## src/rtl/cpu_pkg.sv

```systemverilog
// Shared front-end definitions: fetch FSM states, redirect select encoding and
// the NOP word substituted for instructions fetched from outside the ROM.
package cpu_pkg;

  localparam int unsigned NOP_WORD = 0;

  localparam logic REDIR_BRANCH = 1'b0;
  localparam logic REDIR_JUMP   = 1'b1;

  typedef enum logic {
    RUN  = 1'b0,
    HALT = 1'b1
  } fetch_state_e;

endpackage

```

## src/rtl/fetch_fifo.sv

```systemverilog
// Fetch buffer: circular FIFO with wrap-around pointers, flush, occupancy count
// and a head output taken straight from the storage registers.
module fetch_fifo import cpu_pkg::*; #(
  parameter int W     = 65,
  parameter int DEPTH = 2
) (
  input  logic                         clk_i,
  input  logic                         rst_ni,
  input  logic                         push_i,
  input  logic                         pop_i,
  input  logic                         flush_i,
  input  logic [W-1:0]                 wdata_i,
  output logic [W-1:0]                 rdata_o,
  output logic [$clog2(DEPTH+1)-1:0]   count_o,
  output logic                         empty_o,
  output logic                         full_o
);

  localparam int CW = $clog2(DEPTH + 1);
  localparam int PW = (DEPTH > 1) ? $clog2(DEPTH) : 1;

  logic [W-1:0]  mem_q [DEPTH];
  logic [PW-1:0] wr_ptr_q, wr_ptr_d;
  logic [PW-1:0] rd_ptr_q, rd_ptr_d;
  logic [CW-1:0] count_q, count_d;

  function automatic logic [PW-1:0] ptr_inc(input logic [PW-1:0] p);
    if (p == PW'(DEPTH - 1)) begin
      return {PW{1'b0}};
    end else begin
      return p + PW'(1);
    end
  endfunction

  // Pointer and occupancy next-state; flush wins over push and pop.
  always_comb begin
    wr_ptr_d = wr_ptr_q;
    rd_ptr_d = rd_ptr_q;
    count_d  = count_q;
    if (flush_i) begin
      wr_ptr_d = {PW{1'b0}};
      rd_ptr_d = {PW{1'b0}};
      count_d  = {CW{1'b0}};
    end else begin
      if (push_i) wr_ptr_d = ptr_inc(wr_ptr_q);
      else        wr_ptr_d = wr_ptr_q;
      if (pop_i)  rd_ptr_d = ptr_inc(rd_ptr_q);
      else        rd_ptr_d = rd_ptr_q;
      if (push_i && !pop_i)      count_d = count_q + CW'(1);
      else if (pop_i && !push_i) count_d = count_q - CW'(1);
      else                       count_d = count_q;
    end
  end

  // Pointer, count and storage registers; storage is cleared so the head reads zero after reset.
  always_ff @(posedge clk_i or negedge rst_ni) begin
    if (!rst_ni) begin
      wr_ptr_q <= {PW{1'b0}};
      rd_ptr_q <= {PW{1'b0}};
      count_q  <= {CW{1'b0}};
      for (int i = 0; i < DEPTH; i++) begin
        mem_q[i] <= {W{1'b0}};
      end
    end else begin
      wr_ptr_q <= wr_ptr_d;
      rd_ptr_q <= rd_ptr_d;
      count_q  <= count_d;
      if (push_i && !flush_i) begin
        mem_q[wr_ptr_q] <= wdata_i;
      end
    end
  end

  assign rdata_o = mem_q[rd_ptr_q];
  assign count_o = count_q;
  assign empty_o = (count_q == {CW{1'b0}});
  assign full_o  = (count_q == CW'(DEPTH));

endmodule

```

## src/rtl/instractions.sv

```systemverilog
// Instruction ROM with combinational read; word i holds 17*i+90 (mod 2^WIDTH),
// addresses at or beyond DEPTH read as zero.
module instractions import cpu_pkg::*; #(
  parameter int WIDTH = 32,
  parameter int DEPTH = 16
) (
  input  logic [WIDTH-1:0] addr_i,
  output logic [WIDTH-1:0] rdata_o
);

  logic             in_range_s;
  logic [63:0]      word_s;

  assign in_range_s = (64'(addr_i) < 64'(DEPTH));
  assign word_s     = 64'(addr_i) * 64'd17 + 64'd90;
  assign rdata_o    = in_range_s ? word_s[WIDTH-1:0] : {WIDTH{1'b0}};

endmodule

```

## src/rtl/cpu_fetch_stage.sv

```systemverilog
// Instruction-fetch stage: PC and redirect control, ROM read, and a decoupling
// buffer handing {pc+1, instr, fault} to decode over valid/ready.
module cpu_fetch_stage import cpu_pkg::*; #(
  parameter int               WIDTH         = 32,
  parameter int               INSTR_NUMBERS = 16,
  parameter int               FIFO_DEPTH    = 2,
  parameter logic [WIDTH-1:0] RESET_PC      = '0
) (
  input  logic                                clk,
  input  logic                                rst,
  input  logic                                fetch_en,
  input  logic                                redirect_valid,
  input  logic                                redirect_sel,
  input  logic [WIDTH-1:0]                    pc_plus_one_plus_IMM_step_4,
  input  logic [WIDTH-1:0]                    ext_ADDR_step_4,
  input  logic                                out_ready,
  output logic                                out_valid,
  output logic [WIDTH-1:0]                    pc_plus_one_step_1,
  output logic [WIDTH-1:0]                    instr_step_1,
  output logic                                fault_step_1,
  output logic [$clog2(FIFO_DEPTH+1)-1:0]     buf_count,
  output logic                                halted
);

  localparam int EW = 2 * WIDTH + 1;

  fetch_state_e     state_q, state_d;
  logic [WIDTH-1:0] pc_q, pc_d;
  logic [WIDTH-1:0] mem_rdata_s, instr_s;
  logic             fault_s, pop_s, push_s;
  logic             fifo_full_s, fifo_empty_s;
  logic [EW-1:0]    entry_s, head_s;

  instractions #(
    .WIDTH (WIDTH),
    .DEPTH (INSTR_NUMBERS)
  ) u_imem (
    .addr_i  (pc_q),
    .rdata_o (mem_rdata_s)
  );

  assign fault_s = (64'(pc_q) >= 64'(INSTR_NUMBERS));
  assign instr_s = fault_s ? WIDTH'(NOP_WORD) : mem_rdata_s;
  assign entry_s = {pc_q + WIDTH'(1), instr_s, fault_s};

  // A pop in the redirect cycle still completes; only the push is suppressed.
  assign pop_s  = !fifo_empty_s && out_ready;
  assign push_s = (state_q == RUN) && fetch_en && !redirect_valid && (!fifo_full_s || pop_s);

  fetch_fifo #(
    .W     (EW),
    .DEPTH (FIFO_DEPTH)
  ) u_fifo (
    .clk_i   (clk),
    .rst_ni  (rst),
    .push_i  (push_s),
    .pop_i   (pop_s),
    .flush_i (redirect_valid),
    .wdata_i (entry_s),
    .rdata_o (head_s),
    .count_o (buf_count),
    .empty_o (fifo_empty_s),
    .full_o  (fifo_full_s)
  );

  // Next PC and fetch state; redirect overrides everything, including HALT.
  always_comb begin
    state_d = state_q;
    pc_d    = pc_q;
    if (redirect_valid) begin
      state_d = RUN;
      pc_d    = (redirect_sel == REDIR_JUMP) ? ext_ADDR_step_4 : pc_plus_one_plus_IMM_step_4;
    end else begin
      case (state_q)
        RUN: begin
          if (push_s) begin
            pc_d    = pc_q + WIDTH'(1);
            state_d = fault_s ? HALT : RUN;
          end else begin
            pc_d    = pc_q;
            state_d = RUN;
          end
        end
        HALT:    state_d = HALT;
        default: state_d = RUN;
      endcase
    end
  end

  // PC and fetch-state registers.
  always_ff @(posedge clk or negedge rst) begin
    if (!rst) begin
      state_q <= RUN;
      pc_q    <= RESET_PC;
    end else begin
      state_q <= state_d;
      pc_q    <= pc_d;
    end
  end

  assign out_valid          = !fifo_empty_s;
  assign pc_plus_one_step_1 = head_s[EW-1 -: WIDTH];
  assign instr_step_1       = head_s[WIDTH:1];
  assign fault_step_1       = head_s[0];
  assign halted             = (state_q == HALT);

endmodule

```

## config.mk

```make
export PLATFORM = asap7
export DESIGN_NAME = cpu_fetch_stage
export DESIGN_NICKNAME = d
export VERILOG_FILES = /design/src/rtl/cpu_pkg.sv /design/src/rtl/fetch_fifo.sv /design/src/rtl/instractions.sv /design/src/rtl/cpu_fetch_stage.sv
export SDC_FILE = /design/constraint.sdc
export NUM_CORES = 1
export LEC_CHECK = 0
export CAP_MARGIN = 25
export CORE_ASPECT_RATIO = 0.75
export CORE_MARGIN = 1
export CORE_UTILIZATION = 50
export CORNER = BC
export CTS_CLUSTER_SIZE = 20
export DETAILED_ROUTE_END_ITERATION = 10
export DONT_BUFFER_PORTS = 1
export HOLD_SLACK_MARGIN = 15.0
export PLACE_DENSITY = 0.68
export SLEW_MARGIN = 15
export SYNTH_ARGS = -nofsm -noshare
export SYNTH_HDL_FRONTEND = slang
export SYNTH_SLANG_ARGS = --single-unit
```

## constraint.sdc

```tcl
# times in ps, capacitances in fF
create_clock -name clk -period 645 [get_ports clk]
set_input_delay 129 -clock clk [delete_from_list [all_inputs] [get_ports clk]]
set_output_delay 129 -clock clk [all_outputs]
set_load 10 [all_outputs]
```

==> qor.csv, run 1 <==
metric;value;unit
Detailed Routing Iterations Pass 1;4;
register area;45.87;sq um
routed len/inst;2.133;um
Finished Layout Cells;1030;
Hold Buf Count CTS;0;
Final Max Slew Viols;0;
Initial Util;51.36;%
Final Hold Fails;0;
Final TNS setup;0;ps
clock slew at reported path FFs;12;ps
first-pass GRT wire length;3425;um
worst-path cell chain;BUFx6f -> NAND2x1 -> OA21x2;
Worst EP required;516;ps
die area;289.9;sq um
status;finished, final reports clean;
Clock Skews;6.383;ps
multi-input logic area;57.01;sq um
Setup WS post-layout;247.3;ps
Critical Path Source Type;flip-flop;
Pleak;0.06005;uW
I/O pins;139;
cell family with most CP delay;flip-flops;
Chip Height;15.00;um
FF-to-FF Start;u_fifo.count_o[0];
max incr delay on CP;51;ps
Avg Synthesized Cell Area;0.1336;sq um
I/O Buffers;0;
cts repair resizes;0;
Num CTS Buffers;17;
routed vias/inst;7.266;
post-route minimum period;397.7;ps
Place WS;225.5;ps
Clock Sinks;121;
DRT iter0 DRCs;240;
Vias;7484;
GPL Wtd Cong;0.5616;
Cell variety after synth;39;
max-cap viol count;0;
Rows;47;
Setup Crit Path Kind;flip-flop to primary output;
post-synthesis async set-or-reset flop share;100.0;%
Antenna Nets Post-Route;0;
final wirelength;2197;um
worst IR drop on VDD;2.637;mV
fin crit share;61.66;%
most frequent cells in the layout;AO21x1, DFFASRHQNx1, TIEHIx1;
wire length on M3;848;um
H-tree Lvls;4;
Worst Max-Slew Pin Slew;232.3;ps
register area share after synthesis;40.72;%
Max transition margin;27.39;%
Worst EP arrival;269;ps
Post-CTS Setup Inserts;0;
# DRC;0;
# fillers;1169;
number of synthesis warnings;1;
largest net degree at the start of global routing;122;
CTS Buffer Depth;2;
routed wl M4;319;um
grt ovf;0;
Fmax;2.515;GHz
TritonCTS clock tree;built;
Die Wd;19.33;um
crit end category;primary output;
share of cells above drive strength 1;24.36;%
Crit. Startpoint;u_fifo.rd_ptr_q;
Clock Root Buffer;BUFx4;
RSZ-0062 raised after global routing;false;
Main synth FF type;DFFASRHQNx1;
r2r setup slk;301;ps
Cell Area, Synth;112.6;sq um
Power Dens Cells;9680;nW/um^2
HPWL Detailed;1548;um
Worst Path Buf+Inv;1;
core area;219.3;sq um
placed insts;998;
Tot GR Track Use;9.311;%
Antenna Cells;0;
Crit Path Max Fanout;84;
worst min path class;flip-flop to flip-flop;
most common cell after layout, fill and taps aside;AO21x1;
Synth Register Bits;121;
M2 WL;989;um
Synth Instances;843;
final net count;995;
Area Growth Syn to Fin;7.405;%
HP Start;u_fifo.mem_q[99];
Final Setup Violations;0;
Clk Latency, worst-skew pair;64;ps
Critical-path top delay cell;DFFASRHQNx1;
vias in the first global route;6472;
-- per-stage QoR --
step                hold slack (ps)  instance area (sq um)  power (uW)  utilization, %
global placement              39.85                  115.4       860.6           52.63
floorplan                     38.36                  118.8       841.8               -
finish                        40.65                  121.0        1171           55.17
CTS                           40.32                  121.0        1174           55.17
detailed placement            40.12                  115.4       863.2           52.63
global route                  41.36                  121.0        1208           55.17
-- path summary, 6_finish.rpt --
check | end | cells past startpoint
max in group asynchronous | u_fifo.mem_q[64] | 0
min in group asynchronous | u_fifo.count_o[0] | 0
setup / recovery | instr_step_1[8] | 3
setup reg to reg | u_fifo.mem_q[9] | 6
hold / removal | u_fifo.mem_q[99] | 1
hold reg to reg | u_fifo.mem_q[99] | 1
-- registers in the layout, summed over array words and instances, names as in the netlist --
name and count:
u_fifo.mem_q 84, u_fifo.wr_ptr_q 1, u_fifo.rd_ptr_q 1, pc_q 32, u_fifo.count_o 2, halted 1
-- cells by family (layout without fill, tap and decap cells) --
| group | Yosys count | after routing | synth area share, % |
|---|---|---|---|
| other | 2 | 144 | 0.07767 |
| AO/OA/AOI/OAI | 237 | 237 | 21.09 |
| flip-flops | 121 | 121 | 40.72 |
| adder cells (fa/ha/maj) | 5 | 5 | 0.7120 |
| buffers and inverters | 155 | 106 | 8.608 |
| XOR/XNOR | 47 | 47 | 6.706 |
| AND/OR/NAND/NOR | 276 | 276 | 22.08 |
-- area by class of cell --
cell class | count | area share [%]
multi-input cells | 565 | 47.13
inverters | 71 | 2.567
clock buffers | 18 | 2.977
clock inverters | 14 | 1.627
repair buffers | 3 | 0.3134
well taps | 94 | 2.266
flip-flops and latches | 121 | 37.92
tie cells | 144 | 5.207
-- layer usage --
metal | global-route usage, % | vias to the layer above | part of all wire, %
M7 | 0 | - | 0
M6 | 0 | 0 | 0
M5 | 1.855 | 0 | 1.8
M4 | 4.163 | 55 | 15
M3 | 14.22 | 539 | 39
M2 | 26.38 | 4112 | 45
M1 | - | 2778 | -
-- synthesized netlist by cell type, types with 10 or more instances --
| library cell | number | area [sq um] |
|---|---|---|
| AO21x1 | 122 | 10.67 |
| DFFASRHQNx1 | 121 | 45.87 |
| NOR2x1 | 87 | 7.611 |
| BUFx2 | 78 | 5.686 |
| INVx1 | 71 | 3.106 |
| NAND2x1 | 64 | 5.599 |
| OA21x2 | 62 | 6.328 |
| AND2x2 | 43 | 3.762 |
| OR3x1 | 28 | 2.449 |
| XNOR2x2 | 23 | 3.689 |
| XOR2x2 | 23 | 3.689 |
| OA211x2 | 21 | 2.449 |
| OR2x2 | 14 | 1.225 |
| AOI21x1 | 12 | 1.400 |
| OR4x1 | 12 | 1.225 |
| AND3x1 | 10 | 0.8748 |
-- report_power, final --
part | leakage (uW) | switching [uW] | internal [uW]
Sequential | 0.0138 | 73.3 | 347
Combinational | 0.0418 | 249 | 190
Clock | 0.00447 | 140 | 172
Total | 0.0601 | 462 | 709
Note: power is estimated with default switching activity, not from simulation.
==> run 2: changes to the inputs <==
- PLACE_DENSITY: 0.68 -> 0.7
- clock period: 645 -> 343 ps (I/O delays scaled with it)
==> run 2 against run 1 <==
The flow now finishes with violations (slew limit). Combinational power is 95% higher. Non-clock buffer count is 17 higher. Sequential cell count stayed put. Sequential power is 86% higher. Sequential share of layout area is 0.54 points lower. Critical path depth is 3 higher.
==> qor.csv, run 2 (synthesis results as in run 1) <==
metric;value;unit;change
HP Start;redirect_valid;;
I/O pins;139;;unchanged
crit end category;flip-flop;;
Gate power share;37.6;%;about the same
Chip Height;15.00;um;unchanged
HPWL Detailed;1588;um;+2.6%
FF-to-FF Start;pc_q[0];;
# fillers;1187;;+1.5%
Crit Path Max Fanout;18;;-79%
core area;219.3;sq um;unchanged
Max transition margin;-4.810;%;-32 points
Worst EP arrival;344;ps;+76 ps
Vias;7582;;+1.3%
Critical Path Source Type;flip-flop;;
Num CTS Buffers;17;;unchanged
clock share of power;27.9;%;+1.3 points
I/O Buffers;0;;unchanged
multi-input logic area;57.01;sq um;unchanged
# DRC;0;;unchanged
Power Dens Cells;18480;nW/um^2;+91%
worst min path class;input pin to flip-flop;;
most common cell after layout, fill and taps aside;AO21x1;;
P_sw;868.1;uW;+88%
Final Setup Violations;0;;unchanged
status;finished, violations left;;
R2R depth;6;;unchanged
routed vias/inst;7.242;;-0.34%
CTS Buffer Depth;2;;unchanged
Clock Root Buffer;BUFx4;;
Pleak;0.06223;uW;+3.6%
first-pass GRT wire length;3441;um;+0.47%
Hold Slack;17.29;ps;-23.36 ps
worst flop-to-flop path endpoint;pc_q[26];;
H-tree Lvls;4;;unchanged
max reg flops;84;;unchanged
final net count;1012;;+1.7%
Place WS;52.05;ps;-173.5 ps
Rows;47;;unchanged
worst-path cell chain;OR5x1 -> OR4x1 -> OR3x1 -> OR4x1 -> XOR2x2 -> AO21x1;;
vias in the first global route;6461;;-0.17%
fin crit share;86.71;%;
Clk Latency, worst-skew pair;62;ps;-2 ps
Worst Max-Slew Pin Slew;335.4;ps;+103.0 ps
max-cap viol count;0;;unchanged
M2 WL;958;um;-3.1%
GPL Wtd Cong;0.5601;;-0.27%
die area;289.9;sq um;unchanged
Int Power;1400;uW;+98%
grt ovf;0;;unchanged
RSZ-0062 raised after global routing;false;;
Final TNS setup;0;ps;unchanged
max incr delay on CP;58;ps;+6 ps
Initial Util;51.36;%;unchanged
most frequent cells in the layout;AO21x1, DFFASRHQNx1, TIEHIx1;;
failing checks;slew limit;;
share of cells above drive strength 1;25.71;%;+1.3 points
Clock Skews;3.616;ps;-2.766 ps
DRT iter0 DRCs;168;;-30%
largest net degree at the start of global routing;122;;unchanged
post-route minimum period;297.4;ps;
worst IR drop on VDD;5.890;mV;+120%
routed wl M4;371;um;+16%
Final Hold Fails;0;;unchanged
Antenna Nets Post-Route;0;;unchanged
TritonCTS clock tree;built;;
Final Max Slew Viols;49;;+49
Critical-path top delay cell;DFFASRHQNx1;;
WHS Path Cells;2;;+1
hold worst-path end;pc_q[24];;
placed insts;1010;;+1.2%
Setup WS post-layout;45.57;ps;-201.7 ps
Finished Layout Cells;1047;;+1.7%
Tot GR Track Use;9.420;%;+0.11 points
wire length on M3;861;um;+1.5%
sequential share of power;34.4;%;-1.5 points
Worst EP required;390;ps;-126 ps
Setup Crit Path Kind;flip-flop to flip-flop;;
Die Wd;19.33;um;unchanged
Fmax;3.362;GHz;
routed len/inst;2.128;um;-0.24%
clock slew at reported path FFs;12;ps;about the same
Biggest register;u_fifo.mem_q;;
r2r setup slk;46;ps;-255 ps
final wirelength;2228;um;+1.4%
register area;45.87;sq um;unchanged
Detailed Routing Iterations Pass 1;4;;unchanged
Clock Sinks;121;;unchanged
Antenna Cells;0;;unchanged
Area Growth Syn to Fin;8.959;%;
Net Sw Frac;38.27;%;-1.2 points
cell mode on critical path;OR4x1;;
## run 2: cell types whose count changed in the layout (fill, tap and decap cells not counted), sizes merged
cell and delta:
CKINVDC -2, BUF +21, INV -2
## run 2: cell type report
cell class,instances,share of cell area (%)
clock buffers,22,3.647
clock inverters,10,0.9386
inverters,71,2.531
multi-input cells,565,46.45
flip-flops and latches,121,37.38
well taps,94,2.234
tie cells,144,5.132
repair buffers,20,1.687
## run 2: worst max path at each step
stage	start	endpoint	slack [ps]	cells past startpoint
after floorplan	pc_q[1]	pc_q[27]	66	10
after global placement	pc_q[0]	pc_q[28]	54	6
after detailed placement	pc_q[0]	pc_q[28]	52	6
after CTS	pc_q[0]	u_fifo.mem_q[125]	47	6
after global routing	pc_q[0]	u_fifo.mem_q[125]	38	6
final	pc_q[0]	pc_q[26]	46	6
## run 2: through the flow
step                instance area [sq um]  total power [uW]  util [%]
finish                              122.7              2268     55.96
global route                        122.7              2333     55.96
CTS                                 122.6              2273     55.93
detailed placement                  116.6              1630     53.18
global placement                    116.6              1626     53.18
floorplan                           118.8              1583         -
## run 2: metal layers
layer / track usage, % / vias to the layer above / share of wire [%]
M1: - / 2813 / -
M2: 26.43 / 4124 / 43
M3: 14.30 / 586 / 39
M4: 4.875 / 57 / 17
M5: 1.614 / 2 / 1.5
M6: 0 / 0 / 0.090
M7: 0 / - / 0
## run 2: power groups by stage
stage	Combinational, uW	Clock [uW]	Sequential [uW]
floorplan	813	0	770
global placement	840	0	786
detailed placement	842	0	788
CTS	857	636	780
global route	891	652	791
finish	854	633	781
## run 2: worst max-delay path, delay by kind of cell (launching register included)
family,cells,cell delay (ps)
AO/OA/AOI/OAI,1,13
XOR/XNOR,1,25
flip-flops,1,58
AND/OR/NAND/NOR,4,178
## run 2: what timing repair did
action	4_1_cts	5_1_grt
setup endpoints to repair	0	0
hold endpoints to repair	134	1
setup buffers	0	0
hold buffers	4	1
==> run 3: changes to the inputs <==
- GPL_TIMING_DRIVEN: default -> 0
==> run 3 against run 2 <==
Non-clock buffer count grew 68. Sequential power is 0.8% lower. Setup slack got worse by 5.0 ps. Largest cell class unchanged. Largest power group unchanged. Highest routed layer is now M5. Global-route usage increased by 1.3 points. Clock skew grew 1.2 ps. Utilization grew 2.3 points. Final cell count is 6.5% higher. Cell area rose by 4.0%. Register-to-register slack better by 3 ps. Count of clock-buffer cells in the layout is 1 lower. The run now ends clean. Critical endpoint is now pc_plus_one_step_1[10].
==> qor.csv, run 3 (synthesis results as in run 1) <==
metric;value;unit;change
status;finished, final reports clean;;
fin crit share;88.17;%;+1.5 points
max reg flops;84;;unchanged
Setup Crit Path Kind;flip-flop to primary output;;
M2 WL;1063;um;+11%
Fmax;3.306;GHz;-1.7%
cell family with most CP delay;buffers and inverters;;
Biggest register;u_fifo.mem_q;;
H-tree Lvls;4;;unchanged
Crit Path Max Fanout;10;;-8
I/O Buffers;0;;unchanged
Clock Skews;4.857;ps;+1.241 ps
grt ovf;0;;unchanged
I/O pins;139;;unchanged
Clock Sinks;121;;unchanged
Final Hold Fails;0;;unchanged
Final TNS setup;0;ps;unchanged
Max transition margin;28.96;%;+34 points
final net count;1080;;+6.7%
routed vias/inst;7.181;;-0.84%
Placement Cell Area;121.6;sq um;+4.3%
Worst EP required;274;ps;-115 ps
share of cells above drive strength 1;30.46;%;+4.8 points
die area;289.9;sq um;unchanged
Initial Util;51.36;%;unchanged
Pleak;0.06659;uW;+7.0%
final instance area;127.7;sq um;+4.0%
most common cell after layout, fill and taps aside;AO21x1;;
DRT iter0 DRCs;230;;+37%
Critical Path Source Type;flip-flop;;
Vias;8007;;+5.6%
max-cap viol count;0;;unchanged
Tot GR Track Use;10.67;%;+1.3 points
Worst Path Buf+Inv;3;;+3
core area;219.3;sq um;unchanged
Clk Latency, worst-skew pair;64;ps;+2 ps
Worst EP arrival;234;ps;-110 ps
post-route minimum period;302.4;ps;+5.008 ps
routed len/inst;2.265;um;+6.4%
cell mode on critical path;BUFx2;;
vias in the first global route;6752;;+4.5%
routed wl M4;367;um;-1.1%
first-pass GRT wire length;3775;um;+9.7%
Die Wd;19.33;um;unchanged
Rows;47;;unchanged
RSZ-0062 raised after global routing;false;;
final wirelength;2525;um;+13%
worst-path cell chain;BUFx2 -> BUFx2 -> BUFx2 -> OA21x2;;
CTS Buffer Depth;2;;unchanged
max incr delay on CP;43;ps;-14 ps
Final Max Slew Viols;0;;-100%
Detailed Routing Iterations Pass 1;2;;-2
crit end category;primary output;;
Num CTS Buffers;17;;unchanged
most frequent cells in the layout;AO21x1, DFFASRHQNx1, TIEHIx1;;
Critical-path top delay cell;DFFASRHQNx1;;
clock slew at reported path FFs;13;ps;about the same
largest net degree at the start of global routing;122;;unchanged
GPL Wtd Cong;0.5727;;+2.2%
Final Setup Violations;0;;unchanged
Area Growth Syn to Fin;13.36;%;
Antenna Cells;0;;unchanged
Clock Root Buffer;BUFx4;;
wire length on M3;1047;um;+22%
Chip Height;15.00;um;unchanged
r2r setup slk;48;ps;+3 ps
worst IR drop on VDD;4.667;mV;-21%
HPWL Detailed;1871;um;+18%
Power Dens Cells;17710;nW/um^2;-4.2%
Antenna Nets Post-Route;0;;unchanged
TritonCTS clock tree;built;;
# DRC;0;;unchanged
worst min path class;input pin to flip-flop;;
Worst Max-Slew Pin Slew;227.3;ps;-108.1 ps
## run 3: cell type report
| cell class | instances | area (sq um) |
|---|---|---|
| timing repair buffer | 4 | 0.6415 |
| multi-input combinational | 565 | 56.98 |
| clock inverter | 11 | 1.429 |
| sequential | 121 | 45.87 |
| clock buffer | 21 | 4.024 |
| inverter | 71 | 3.106 |
| buffer | 84 | 6.590 |
| tie | 144 | 6.299 |
| tap | 94 | 2.741 |
| fill | 1270 | 91.61 |
## run 3: where the power goes
part	internal (uW)	total, uW	switching (uW)
sequential	652	775	123
combinational	375	888	513
clock	346	598	252
## run 3: final timing paths
check                                               to                            start  cells after the start
worst min register to register        u_fifo.mem_q[99]                 u_fifo.mem_q[99]                      1
worst max register to register                pc_q[27]                          pc_q[1]                     10
worst min-delay path                          pc_q[24]  pc_plus_one_plus_IMM_step_4[24]                      2
min in group asynchronous            u_fifo.count_o[1]                              rst                      2
worst max-delay path            pc_plus_one_step_1[10]                  u_fifo.rd_ptr_q                      4
max in group asynchronous             u_fifo.mem_q[63]                              rst                      3
## run 3: what timing repair did
item | in CTS | in global routing
setup endpoints to repair | 0 | 0
hold endpoints to repair | 122 | 32
setup buffers | 0 | 0
hold buffers | 2 | 1
## run 3: worst register-to-register path, delay by kind of cell (launching register included)
family                 cells  stage delay [ps]
AND/OR/NAND/NOR            4              126
buffers and inverters      4               77
flip-flops                 1               50
XOR/XNOR                   1               18
AO/OA/AOI/OAI              1               10
## run 3: layer usage
| layer | track usage (%) | vias to the layer above | share of wire (%) |
|---|---|---|---|
| M7 | 0 | - | 0 |
| M6 | 0 | 0 | 0 |
| M5 | 2.025 | 0 | 1.9 |
| M4 | 4.231 | 58 | 15 |
| M3 | 17.57 | 598 | 41 |
| M2 | 29.28 | 4403 | 42 |
| M1 | - | 2948 | - |
## run 3: per-stage QoR
step,hold slack (ps),total power [uW],worst slack [ps],utilization (%),std cells
finish,17.25,2261,40.56,58.22,1115
global route,15.19,2325,32.87,58.22,1115
CTS,16.00,2263,40.62,58.05,1113
detailed placement,40.39,1657,52.87,55.45,1079
global placement,39.56,1649,54.64,55.45,1079
floorplan,38.36,1583,66.07,-,985
